**src/rtl/power_budget_scheduler.sv**
```systemverilog
`default_nettype none
// ============================================================================
// Module   : power_budget_scheduler
// Brief    : Shares one chip power budget between N hash cores through a
//            round-robin level request/grant handshake. The budget is derated
//            or shed from the thermal model's temperature and throttle flag,
//            and over-budget grants are revoked one per cycle, highest index
//            first.
// Revision : 1.0 - initial release
// ============================================================================
module power_budget_scheduler #(
  parameter int          N_CORES     = 4,
  parameter logic [15:0] SLICE_MW    = 16'd400,
  parameter logic [7:0]  COOL_CYCLES = 8'd16
) (
  input  logic               clk,
  input  logic               reset_n,
  input  logic [N_CORES-1:0] req,
  output logic [N_CORES-1:0] grant,
  input  logic [7:0]         temperature,
  input  logic               throttle_request,
  input  logic [15:0]        power_limit,
  input  logic [7:0]         temp_warning,
  input  logic [7:0]         temp_critical,
  output logic [15:0]        budget_mw,
  output logic [15:0]        allocated_mw,
  output logic [1:0]         sched_state,
  output logic [7:0]         revoke_count
);

  // Index, population-count and allocation-sum widths. The allocation sum is
  // kept wide enough that any result above 16'hFFFF compares as over budget.
  localparam int c_ptr_w = $clog2(N_CORES);
  localparam int c_cnt_w = $clog2(N_CORES + 1);
  localparam int c_sum_w = 17 + c_cnt_w;

  localparam logic [1:0] c_st_normal   = 2'd0;
  localparam logic [1:0] c_st_derated  = 2'd1;
  localparam logic [1:0] c_st_shed     = 2'd2;
  localparam logic [1:0] c_st_cooldown = 2'd3;

  // --------------------------------------------------------------------------
  // Helpers
  // --------------------------------------------------------------------------
  function automatic logic [c_cnt_w-1:0] popcount(input logic [N_CORES-1:0] v);
    logic [c_cnt_w-1:0] n;
    n = '0;
    for (int i = 0; i < N_CORES; i++) begin
      n = n + c_cnt_w'(v[i]);
    end
    return n;
  endfunction

  // Power drawn by n granted cores, without truncation.
  function automatic logic [c_sum_w-1:0] mw_of(input logic [c_cnt_w-1:0] n);
    return c_sum_w'(SLICE_MW) * c_sum_w'(n);
  endfunction

  // Index of the highest set bit (callers only use it when v is non-zero).
  function automatic logic [c_ptr_w-1:0] highest(input logic [N_CORES-1:0] v);
    logic [c_ptr_w-1:0] idx;
    idx = '0;
    for (int i = 0; i < N_CORES; i++) begin
      if (v[i]) idx = c_ptr_w'(i);
    end
    return idx;
  endfunction

  // First set bit of v at or after ptr, wrapping; MSB of the result flags
  // that one was found. Walking downward lets the closest candidate win.
  function automatic logic [c_ptr_w:0] rr_pick(input logic [N_CORES-1:0] v,
                                               input logic [c_ptr_w-1:0] ptr);
    logic [c_ptr_w:0] res;
    logic [c_ptr_w:0] idx;
    res = '0;
    for (int k = N_CORES - 1; k >= 0; k--) begin
      idx = {1'b0, ptr} + (c_ptr_w + 1)'(k);
      if (idx >= (c_ptr_w + 1)'(N_CORES)) idx = idx - (c_ptr_w + 1)'(N_CORES);
      if (v[idx[c_ptr_w-1:0]]) res = {1'b1, idx[c_ptr_w-1:0]};
    end
    return res;
  endfunction

  // --------------------------------------------------------------------------
  // State
  // --------------------------------------------------------------------------
  logic [1:0]         state_q,  state_d;
  logic [7:0]         cool_q,   cool_d;
  logic [15:0]        budget_q, budget_d;
  logic [N_CORES-1:0] grant_q,  grant_d;
  logic [c_ptr_w-1:0] ptr_q,    ptr_d;
  logic [7:0]         revoke_q, revoke_d;
  logic [15:0]        alloc_q,  alloc_d;

  logic               w_warm;
  logic               w_hot;
  logic               w_enter_shed;
  logic [N_CORES-1:0] w_keep;
  logic [N_CORES-1:0] w_eligible;
  logic [c_sum_w-1:0] w_alloc_post;
  logic               w_over;
  logic               w_fit;
  logic [c_ptr_w:0]   w_pick_res;
  logic               w_pick_found;
  logic [c_ptr_w-1:0] w_pick;
  logic [c_ptr_w-1:0] w_hi;
  logic [c_cnt_w-1:0] w_rev_add;
  logic [8:0]         w_rev_sum;

  assign w_warm = (temperature >= temp_warning) || throttle_request;
  assign w_hot  = (temperature >= temp_critical);

  // Thermal state machine and cooldown hold-off counter.
  always_comb begin
    state_d = state_q;
    cool_d  = '0;
    if (w_hot) begin
      state_d = c_st_shed;
    end else begin
      case (state_q)
        c_st_normal: begin
          if (w_warm) state_d = c_st_derated;
        end
        c_st_derated: begin
          if (!w_warm) begin
            state_d = c_st_cooldown;
            cool_d  = COOL_CYCLES;
          end
        end
        c_st_shed: begin
          // Throttle alone does not hold SHED; only temperature does.
          if (temperature < temp_warning) begin
            state_d = c_st_cooldown;
            cool_d  = COOL_CYCLES;
          end
        end
        default: begin
          if (w_warm) begin
            state_d = c_st_derated;
          end else if (cool_q <= 8'd1) begin
            state_d = c_st_normal;
          end else begin
            cool_d = cool_q - 8'd1;
          end
        end
      endcase
    end
  end

  // Budget that applies to the state being entered on this edge.
  always_comb begin
    case (state_d)
      c_st_normal: budget_d = power_limit;
      c_st_shed:   budget_d = 16'd0;
      default:     budget_d = power_limit >> 1;
    endcase
  end

  // Allocation bookkeeping against the next budget.
  assign w_enter_shed = (state_d == c_st_shed) && (state_q != c_st_shed);
  assign w_keep       = grant_q & req;
  assign w_eligible   = req & ~grant_q;
  assign w_alloc_post = mw_of(popcount(w_keep));
  assign w_over       = w_alloc_post > c_sum_w'(budget_d);
  assign w_fit        = (w_alloc_post + c_sum_w'(SLICE_MW)) <= c_sum_w'(budget_d);
  assign w_pick_res   = rr_pick(w_eligible, ptr_q);
  assign w_pick_found = w_pick_res[c_ptr_w];
  assign w_pick       = w_pick_res[c_ptr_w-1:0];
  assign w_hi         = highest(w_keep);
  assign w_rev_add    = w_enter_shed ? popcount(grant_q) : c_cnt_w'(w_over);
  assign w_rev_sum    = {1'b0, revoke_q} + 9'(w_rev_add);

  // Grant update: shed clears everything, over-budget revokes one grant,
  // otherwise releases apply and at most one new round-robin grant is issued.
  always_comb begin
    grant_d  = grant_q;
    ptr_d    = ptr_q;
    revoke_d = w_rev_sum[8] ? 8'hFF : w_rev_sum[7:0];
    if (w_enter_shed) begin
      grant_d = '0;
    end else if (w_over) begin
      grant_d       = w_keep;
      grant_d[w_hi] = 1'b0;
    end else begin
      grant_d = w_keep;
      if (w_pick_found && w_fit) begin
        grant_d[w_pick] = 1'b1;
        ptr_d = (w_pick == c_ptr_w'(N_CORES - 1)) ? '0 : w_pick + c_ptr_w'(1);
      end
    end
  end

  // Registered allocation mirrors the next grant vector.
  always_comb begin
    alloc_d = 16'(SLICE_MW * 16'(popcount(grant_d)));
  end

  // All scheduler state, asynchronously cleared.
  always_ff @(posedge clk or negedge reset_n) begin
    if (!reset_n) begin
      state_q  <= c_st_normal;
      cool_q   <= '0;
      budget_q <= '0;
      grant_q  <= '0;
      ptr_q    <= '0;
      revoke_q <= '0;
      alloc_q  <= '0;
    end else begin
      state_q  <= state_d;
      cool_q   <= cool_d;
      budget_q <= budget_d;
      grant_q  <= grant_d;
      ptr_q    <= ptr_d;
      revoke_q <= revoke_d;
      alloc_q  <= alloc_d;
    end
  end

  assign grant        = grant_q;
  assign budget_mw    = budget_q;
  assign allocated_mw = alloc_q;
  assign sched_state  = state_q;
  assign revoke_count = revoke_q;

endmodule
`default_nettype wire
```
**config.mk**
```make
export PLATFORM = ihp-sg13g2
export DESIGN_NAME = power_budget_scheduler
export DESIGN_NICKNAME = d
export VERILOG_FILES = /design/src/rtl/power_budget_scheduler.sv
export SDC_FILE = /design/constraint.sdc
export NUM_CORES = 1
export LEC_CHECK = 0
export ABC_AREA = 1
export BUFFER_PORTS_ARGS = -buffer_cell sg13g2_buf_2
export CAP_MARGIN = 30
export CORE_MARGIN = 20
export CORE_UTILIZATION = 45
export CTS_BUF_LIST = sg13g2_buf_4 sg13g2_buf_8
export DETAILED_ROUTE_END_ITERATION = 10
export PLACE_DENSITY_LB_ADDON = 0.05
export SLEW_MARGIN = 10
export SYNTH_ARGS = -nofsm -noshare
export SYNTH_HDL_FRONTEND = slang
export SYNTH_SLANG_ARGS = --single-unit
```
**constraint.sdc**
```tcl
create_clock -name clk -period 3.7 [get_ports clk]
set_input_delay 0.74 -clock clk [delete_from_list [all_inputs] [get_ports clk]]
set_output_delay 0.74 -clock clk [all_outputs]
set_load 0.05 [all_outputs]
```
[Word level (Yosys, flattened, before mapping)]
Index checks and enable logic that the tools add are counted.
Storage, ports and cells
  memories: 0
  output and inout port bits: 46
  input bits: 47
  bits in latches: 0
  flip-flop bits (word level): 48
  bits in read-only memories: 0
  RAM bits: 0
Operators by class
  divide/modulo/power cells: 0
  shifts and indexed selects: 0
  eq/ne operators: 5
  magnitude comparators: 18
  bitwise gates (word level): 8
  $mul: 2
  reductions and logical operators: 8
  mux-type cells: 43
  $add $sub $neg: 20
Operator list (count)
  8-bit two-way mux: 4
  16-bit one-hot mux with 2 select lines: 1
  2-bit two-way mux: 13
  8-bit one-hot mux with 3 select lines: 1
  2-bit by 3-bit < comparator with 1-bit output (second input constant): 6
  8-bit greater-or-equal comparator: 2
  12-bit by 16-bit > comparator with 1-bit output: 1
  13-bit by 16-bit less-or-equal comparator with 1-bit output: 1
  5-bit by 3-bit multiplier with 8-bit output (first input constant): 2
  3-bit two-way mux: 5
  12-bit by 9-bit adder with 13-bit output (second input constant): 1
  4-bit AND: 3
  4-bit two-way mux: 3
  5-bit two-way mux: 2
  2-bit by 1-bit adder with 3-bit output: 3
  3-bit by 1-bit adder with 3-bit output: 3
  8-bit by 3-bit adder with 9-bit output: 1
  3-bit greater-or-equal comparator (second input constant): 3
  1-bit binary-select mux with 2-bit select: 4
  8-bit by 1-bit less-or-equal comparator with 1-bit output (second input constant): 1
  8-bit < comparator: 1
  4-bit NOT: 2
  2-bit by 1-bit subtractor with 2-bit output (second input constant): 4
  8-bit by 1-bit subtractor with 8-bit output (second input constant): 1
  18 further kinds: 36

[Longest topological paths before layout]
Gate-level depths: netlist of the first run.
  depth in word-level cells: 21
  depth in mapped cells: 36
  gate-level depth less buffers: 36

[Worst setup path after synthesis of the first run]
Ideal clock, no wire load.
  path type: input to register
  start point: input temperature[2]
  end point: register alloc_q[8] (netlist: allocated_mw[8])
  stages: 31
  slack: 0.867 ns
  setup time: 0.125 ns
  data arrival time: 2.708 ns
  path through: inv_4 > nor2_2 > nor2_1 > nand2_1 > nand2_2 > nand2_2 > nand2_2 > nand2_2 > nand2_2 > nand3_1 > nand2_2 > nor2_2 > nor2_2 > inv_2 > o21ai_1 > xnor2_1 > and2_1 > nand2_2 > nor2_2 > nor2_1 > nand2_2 > nand2_2 > nand2_2 > nand3_1 > nand2_2 > nand3_1 > nand2_1 > nand2_2 > nand2_2 > nand2_1 > xnor2_1
On the way
  longest elaborated chain between the ends: 16
  elaborated cells on any way between the ends: 24
Ends and longest elaborated chain
  from (decl): RTL line 20  | input logic [7:0] temperature,
  8-bit greater-or-equal comparator: RTL line 110  | assign w_warm = (temperature >= temp_warning) || throttle_request;
  1-bit logical OR: RTL line 110
  2-bit two-way mux (on tied branches): RTL line 138, 122, 125
  2-bit one-hot mux with 3 select lines: RTL line 120  | case (state_q)
  2-bit two-way mux *: RTL line 117  | if (w_hot) begin
  2-bit equality test or 2-bit logical NOT (tied branches): RTL line 152  | case (state_d)
  16-bit one-hot mux with 2 select lines *: RTL line 152
  net budget_d[7]: RTL line 89  | logic [15:0] budget_q, budget_d;
  [2 not listed]
  4-bit two-way mux: RTL line 186  | if (w_pick_found && w_fit) begin
  4-bit two-way mux *: RTL line 181  | end else if (w_over) begin
  4-bit two-way mux *: RTL line 179  | if (w_enter_shed) begin
  1-bit by 1-bit adder with 2-bit output: RTL line 49  | n = n + c_cnt_w'(v[i]);
  2-bit by 1-bit adder with 3-bit output: RTL line 49
  3-bit by 1-bit adder with 3-bit output *: RTL line 49
  5-bit by 3-bit multiplier with 8-bit output *: RTL line 195  | alloc_d = 16'(SLICE_MW * 16'(popcount(grant_d)));
  net alloc_d[8]: RTL line 93  | logic [15:0] alloc_q, alloc_d;
  to (signal assigned): RTL line 215  | alloc_q <= alloc_d;
  to (decl): RTL line 93
The timed path passes the listed nets; every way through them passes the cells marked *.
A chain may end at the register's enable or synchronous reset.

[Final worst setup path of the first run]
  start point: input temperature[1]
  end point: register alloc_q[9] (netlist: allocated_mw[9])
The elaborated chain is that of the path after synthesis.

==> reports/qor.txt, run 1 <==
Status = finished clean
Final Instance Count excl. Fillers = 539
Area growth syn-to-layout = 16.9%
VDD IR max = 3.77 mV
Slowest-stage cell, CP = o21ai_1
WL final = 11400 um
Mux contribution to synthesized area = 0%
RSZ-0062 raised after global routing = no
DR iter-0 viols = 88
YS warnings = 1
Most used routing layer = Metal2
Max-fanout violation count = 0
Clock Tree Root = buf_4
Clock skew = 0.00828 ns
Post-layout nets = 586
TritonCTS buffer count = 9
Post-placement cell count = 528
Routability cong. = 0.518
Max-Cap Viols = 0
PortBufs = 83
CTS tree = done
Yosys cell types = 28
Syn_area_per_cell = 12.5 um^2
Num rows = 28
Min-Delay Path Class = reg -> reg
Worst-skew pair later-pin latency = 0.23 ns
Pins Over Slew Limit = 0
Final Hold Viols = 0
Fmax = 310 MHz
Xor and xnor area share after synthesis = 3.18%
First-pass GRT wire length = 18000 um
Well-Tap Cells = 0
Largest family of logic cells by synthesized area = simple AND/OR/NAND/NOR gates
DR pass1 iterations = 4
Io pins = 93
Antenna viol nets, final = 0
Cell Pwr Density = 334 nW/um^2
Post-synthesis simple-gate area fraction = 34.4%
LEAKAGE = 351 nW
Post-CTS Hold Fix Bufs = 0
Worst Path Max Fanout = 8
Overall Global Routing Usage = 7.10%
CP Launch Type = input port
Post-Syn Instances = 439
Initial antenna violation count = 0
Number of diodes = 0
Residual DRC = 0
Min cycle time layout = 3.23 ns
Gr ovfl total = 0
Metal2 capacity usage during global routing = 17.4%
Largest net degree at the start of global routing = 9
WL/cell = 21.2 um
Number of global-route vias before repair = 2948
Slew HR = 89.2%
Die height = 150 um
Max clock buf depth = 2
Synthesized flop and latch total = 46
Core area = 11600 um^2
Final core occ = 55.0%
Worst path arrival time = 3.34 ns
H-Tree Depth = 3
Compound-Gate Fraction of Synth Area = 11.5%
Most common cell after layout, fill and taps aside = nand2_1
Die width = 150 um
Critical path class = in -> reg
Starting Density = 47.1%
Final Cycle Share = 87.2%
DIE AREA = 22600 um^2
Crit. End Element = flop
Vias after detailed routing = 2864
Share of cells above drive strength 1 = 22.3%
Total negative slack = 0 ns
Clk slew on worst S/H paths = 0.04 ns
GR Layer Usage Metal3 = 11.7%
# Post-CTS Setup Buffers = 0
Vias per cell = 5.31
Metal4 Use GR = 0%
Least-Margin Pin Slew = 0.271 ns
Synth Cell Area = 5480 um^2
CTS Sinks = 46
CP dominant cell by count = nand2_2
Most frequent cells in the layout = nand2_1, buf_2, inv_1
WP data required = 3.81 ns
Largest stage delay, worst path = 0.24 ns
R2R Setup Slk = 0.92 ns
Post_cts resized = 0
Post-synthesis sequential area ratio = 41.1%
Final setup fails = 0
Post-DP HPWL = 9620 um
worst max-delay path, delay by kind of cell:
kind            cells  cell delay [ns]
simple gates       28             1.84
xor+xnor            1             0.16
compound gates      1             0.24
buf+inv             4             0.34
final cells by class:
class / instances / area, um^2
clock inverter: 2 / 10.9
timing repair buffer: 94 / 835
inverter: 75 / 423
clock buffer: 9 / 131
multi-input combinational: 304 / 2690
fill: 708 / 5230
sequential: 46 / 2250
tie: 9 / 65.3
through the flow:
stage	worst slack, ns	hold slack (ns)	power (mW)	cell area [um^2]
after floorplan	0.867	0.246	1.70	5540
after global placement	0.252	0.261	1.94	6260
after detailed placement	0.210	0.260	1.95	6260
after CTS	0.445	0.275	2.16	6400
after global routing	0.127	0.292	2.29	6400
final	0.472	0.272	2.14	6400
Yosys cell counts, drive strengths merged:
cell	n	share of area, %
nand3b	2	0.46
o21ai	15	2.5
inv	75	7.7
buf	13	2.0
xor2	3	0.80
nand2b	13	2.2
and2	4	0.66
or2	2	0.33
nor2b	4	0.73
nand2	115	16
nand4	4	0.80
nand3	32	5.3
xnor2	9	2.4
a21oi	28	4.6
nor4	1	0.20
a22oi	22	4.4
dfrbpq	46	41
tielo	1	0.13
nor2	44	6.2
or3	2	0.46
nor3	4	0.80
flip-flops by register name (all words and copies together) (netlist names):
signal,cells
allocated_mw,6
budget_mw,16
cool_q,8
grant,4
ptr_q,2
revoke_count,8
sched_state,2
per-layer routing:
layer | vias to the layer above | part of all wire, % | routed length [um]
Metal1 | 1611 | - | -
Metal2 | 1222 | 53 | 6080
Metal3 | 31 | 46 | 5200
Metal4 | 0 | 1.1 | 130
Metal5 | - | 0 | 0
cells by family (layout without fill, tap and decap cells):
logic type | Yosys count | count (layout)
compound gates | 65 | 65
xor+xnor | 12 | 12
buf+inv | 88 | 180
flops | 46 | 46
other cells | 1 | 9
simple gates | 227 | 227
where the power goes:
part           switching [mW]  internal (mW)
Clock                   0.113         0.0912
Sequential             0.0515          0.860
Combinational           0.691          0.333
Total                   0.856           1.28
worst paths after layout:
check	start	to	cells past startpoint
setup reg to reg	sched_state[1]	allocated_mw[9]	25
min in group asynchronous	reset_n	revoke_count[7]	1
hold / removal	cool_q[0]	cool_q[0]	1
max in group asynchronous	reset_n	cool_q[6]	4
setup / recovery	temperature[1]	allocated_mw[9]	34
hold reg to reg	cool_q[0]	cool_q[0]	1
Power figures use the tool's default switching activity.
==> run 2, diff against run 1 <==
CORE_UTILIZATION = 55   (was 45)
==> run 2 against run 1 <==
  * Maximum frequency fell by 2.4%
  * Sequential power barely moved
  * Global-route usage rose by 0.81 points
  * Final area fell by 0.26%
  * Via count rose by 4.0%
  * Worst hold slack improved by 0.0053 ns
  * Critical path depth did not move
  * Wire length fell by 1.8%
  * Clock power fell by 4%
  * Flip-flop and latch count did not move
  * Total power fell by 0.20%
  * Critical path type unchanged
==> reports/qor.txt, run 2 (synthesized netlist as in run 1, its figures left out) <==
Die height = 140 um
DR pass1 iterations = 4
Final Instance Count excl. Fillers = 537
Largest net degree at the start of global routing = 9
Overall Global Routing Usage = 7.92%
Clock Tree Root = buf_4
Final setup fails = 0
Most frequent cells in the layout = nand2_1, buf_2, inv_1
Residual DRC = 0
Crit. End Element = flop
Final instance area = 6390 um^2
Antenna viol nets, final = 0
DR iter-0 viols = 164
Most common cell after layout, fill and taps aside = nand2_1
Share of cells above drive strength 1 = 22.2%
Status = finished clean
Die width = 140 um
LEAKAGE = 215 nW
Metal3 wire length = 5130 um
Final Hold Viols = 0
WP data required = 3.81 ns
DIE AREA = 19500 um^2
Sequential cell fraction of total power = 42.6%
Io pins = 93
Fmax = 303 MHz
Combinational share of power = 48.2%
Gr ovfl total = 0
# Post-CTS Setup Buffers = 0
WL/cell = 20.9 um
Max layer used = Metal5
Max-fanout violation count = 0
Final core occ = 68.0%
H-Tree Depth = 3
Pwr Total = 2.14 mW
Worst-skew pair later-pin latency = 0.23 ns
Final Cycle Share = 89.3%
CTS tree = done
Num rows = 25
Pins Over Slew Limit = 0
Slew HR = 88.6%
Internal power = 1.28 mW
Clock power share = 9.1%
Cell Pwr Density = 334 nW/um^2
Fill cell count = 518
Min cycle time layout = 3.31 ns
WL final = 11200 um
Vias per cell = 5.55
Dpl cell area = 6250 um^2
Core area = 9390 um^2
Slowest-stage cell, CP = o21ai_1
Worst path arrival time = 3.42 ns
Critical path class = in -> reg
Largest stage delay, worst path = 0.25 ns
Routability cong. = 0.561
Sw Pwr = 0.853 mW
Setup ws final = 0.394 ns
CP dominant cell by count = nand2_2
Max-Cap Viols = 0
Post-placement cell count = 526
Post-DP HPWL = 9440 um
Final Hold Slack = 0.277 ns
Post-layout nets = 584
Clk slew on worst S/H paths = 0.04 ns
Starting Density = 58.3%
Least-Margin Pin Slew = 0.286 ns
Number of global-route vias before repair = 3002
CP Launch Type = input port
Well-Tap Cells = 0
Total negative slack = 0 ns
Post-CTS Hold Fix Bufs = 0
Wire length on Metal4 = 203 um
Worst slack at placement = 0.176 ns
Clock skew = 0.00435 ns
Area growth syn-to-layout = 16.6%
Largest register FFs = 16
Vias after detailed routing = 2978
Number of diodes = 0
VDD IR max = 8.52 mV
Switching Fraction = 39.9%
Max clock buf depth = 2
Post_cts resized = 0
Initial antenna violation count = 0
CTS Sinks = 46
First-pass GRT wire length = 17900 um
Worst Path Max Fanout = 7
PortBufs = 83
RSZ-0062 raised after global routing = no
Metal2 WL = 5870 um
Min-Delay Path Class = reg -> reg
TritonCTS buffer count = 9
## run 2: cell count changes in the layout (fill, tap and decap cells not counted)
cell   change
buf_1      -1
buf_2      -1
## run 2: cell type report
cell class              count  area, um^2  share of cell area [%]
multi-input cells         304        2690                    42.0
flip-flops and latches     46        2250                    35.3
repair buffers             92         818                    12.8
inverters                  75         423                    6.62
clock buffers               9         131                    2.05
tie cells                   9        65.3                    1.02
clock inverters             2        10.9                   0.170
## run 2: final timing paths
path                           startpoint              end  slack, ns  cells after the start
max                        temperature[2]  allocated_mw[5]       0.39                     34
min                             cool_q[0]        cool_q[0]       0.28                      1
max reg2reg                sched_state[1]  allocated_mw[5]       0.85                     26
min reg2reg                     cool_q[0]        cool_q[0]       0.28                      1
max in group asynchronous         reset_n        cool_q[6]       2.17                      4
min in group asynchronous         reset_n  revoke_count[6]       0.74                      1
## run 2: power by group through the flow
stage | clock (mW) | sequential, mW | combinational [mW]
after detailed placement | 0 | 0.919 | 1.03
final | 0.195 | 0.911 | 1.03
after global routing | 0.214 | 0.919 | 1.15
after floorplan | 0 | 1.08 | 0.617
after CTS | 0.200 | 0.912 | 1.04
after global placement | 0 | 0.918 | 1.01
## run 2: critical path: cells and delay by family
family,cells,cell delay [ns]
buf+inv,4,0.34
compound gates,1,0.25
simple gates,28,1.90
xor+xnor,1,0.16
## run 2: routing by layer
metal	up-vias	track usage [%]
Metal5	-	0
Metal4	2	0
Metal3	54	12.9
Metal2	1315	19.6
Metal1	1607	-
==> run 3, diff against run 2 <==
CORE_UTILIZATION = 59   (was 55)
clock period = 4.27 ns   (was 3.7 ns; I/O delays follow)
==> run 3 against run 2 <==
  * Non-clock buffer count stayed put
  * Core utilization is 5.3 points higher
  * Total power is 13% lower
  * Setup slack better by 0.45 ns
  * Wire length is 1.5% lower
  * Clock-buffer cell count stayed put
  * Flip-flop and latch count stayed put
  * Register-to-register slack better by 0.57 ns
  * Critical endpoint is now allocated_mw[8]
  * Largest power group unchanged
  * Highest routed layer is now Metal4
==> reports/qor.txt, run 3 (synthesized netlist as in run 1, its figures left out) <==
Slew HR = 89.9%
Setup ws final = 0.848 ns
VDD IR max = 9.27 mV
Number of global-route vias before repair = 2995
Min cycle time layout = 3.42 ns
Routability cong. = 0.550
Worst hold path stage count = 1
Fill cell count = 434
Starting Density = 62.9%
Crit. End Element = flop
DIE AREA = 18600 um^2
Largest stage delay, worst path = 0.22 ns
Worst path arrival time = 3.52 ns
Fmax = 292 MHz
Post_cts resized = 0
Wire length on Metal4 = 175 um
CTS Sinks = 46
Metal2 WL = 5580 um
Area growth syn-to-layout = 16.6%
Core area = 8710 um^2
Well-Tap Cells = 0
PortBufs = 83
Slowest-stage cell, CP = o21ai_1
Share of cells above drive strength 1 = 22.2%
Antenna viol nets, final = 0
CTS tree = done
Die height = 136 um
WL/cell = 20.5 um
Residual DRC = 0
Most frequent cells in the layout = nand2_1, buf_2, inv_1
Initial antenna violation count = 0
Worst R2R Path Depth = 25
Min-Delay Path Class = reg -> reg
First-pass GRT wire length = 17600 um
Num rows = 24
Status = finished clean
Max clock buf depth = 2
Die width = 136 um
LEAKAGE = 177 nW
Vias per cell = 5.47
WL final = 11000 um
Worst Path Max Fanout = 8
Worst-skew pair later-pin latency = 0.23 ns
Vias after detailed routing = 2936
# Post-CTS Setup Buffers = 0
Final Hold Viols = 0
Least-Margin Pin Slew = 0.252 ns
CP Launch Type = input port
Overall Global Routing Usage = 8.42%
Number of diodes = 0
Largest register FFs = 16
RSZ-0062 raised after global routing = no
Max layer used = Metal4
Post-CTS Hold Fix Bufs = 0
Cell Pwr Density = 291 nW/um^2
Pins Over Slew Limit = 0
Post-DP HPWL = 9250 um
WP data required = 4.37 ns
Final Cycle Share = 80.1%
Final setup fails = 0
TritonCTS buffer count = 9
Most common cell after layout, fill and taps aside = nand2_1
Clk slew on worst S/H paths = 0.04 ns
Largest net degree at the start of global routing = 9
Clock Tree Root = buf_4
DR iter-0 viols = 172
Gr ovfl total = 0
Post-layout nets = 584
H-Tree Depth = 3
Worst slack at placement = 0.633 ns
Metal3 wire length = 5280 um
Io pins = 93
DR pass1 iterations = 4
CP dominant cell by count = nand2_2
Max-fanout violation count = 0
Total negative slack = 0 ns
Critical path class = in -> reg
Clock skew = 0.00865 ns
Max-Cap Viols = 0
==> run 3: cell counts in the layout (fill, tap and decap cells not counted) <==
Identical to the previous run, type by type.
==> run 3: where the power goes <==
part,internal [mW],switching (mW),total [mW]
Clock,0.0790,0.0947,0.174
Combinational,0.287,0.612,0.900
Sequential,0.745,0.0410,0.786
==> run 3: routing by layer <==
metal | vias to the layer above | GRT usage, %
Metal3 | 38 | 14.3
Metal2 | 1293 | 20.0
Metal5 | - | 0
Metal4 | 0 | 0
Metal1 | 1605 | -
==> run 3: path summary, 6_finish.rpt <==
check	startpoint	to	slack [ns]
hold reg to reg	cool_q[0]	cool_q[0]	0.28
min in group asynchronous	reset_n	cool_q[4]	0.83
max in group asynchronous	reset_n	allocated_mw[8]	2.62
setup reg to reg	sched_state[1]	allocated_mw[8]	1.42
setup / recovery	temperature[2]	allocated_mw[8]	0.85
hold / removal	cool_q[0]	cool_q[0]	0.28
==> run 3: critical path: cells and delay by family <==
family	cells	cell delay, ns
AOI/OAI and AO/OA	1	0.22
xor gates and xnor gates	2	0.25
buffers and inverters	4	0.34
and+or+nand+nor	26	1.84
==> run 3: final cells by class <==
class / instances / area, um^2 / area share [%]
Clock buffer: 9 / 131 / 2.05
Sequential cell: 46 / 2250 / 35.3
Tie cell: 9 / 65.3 / 1.02
Clock inverter: 2 / 10.9 / 0.170
Timing Repair Buffer: 92 / 818 / 12.8
Inverter: 75 / 423 / 6.62
Multi-Input combinational cell: 304 / 2690 / 42.0
==> run 3: stage by stage <==
stage	area, um^2	util (%)	hold slack, ns	power [mW]	instances
CTS	6390	73.3	0.284	1.86	537
global placement	6250	71.7	0.264	1.66	526
detailed placement	6250	71.7	0.271	1.69	526
finish	6390	73.3	0.278	1.86	537
global route	6390	73.3	0.301	1.98	537
floorplan	5540	-	0.246	1.47	447
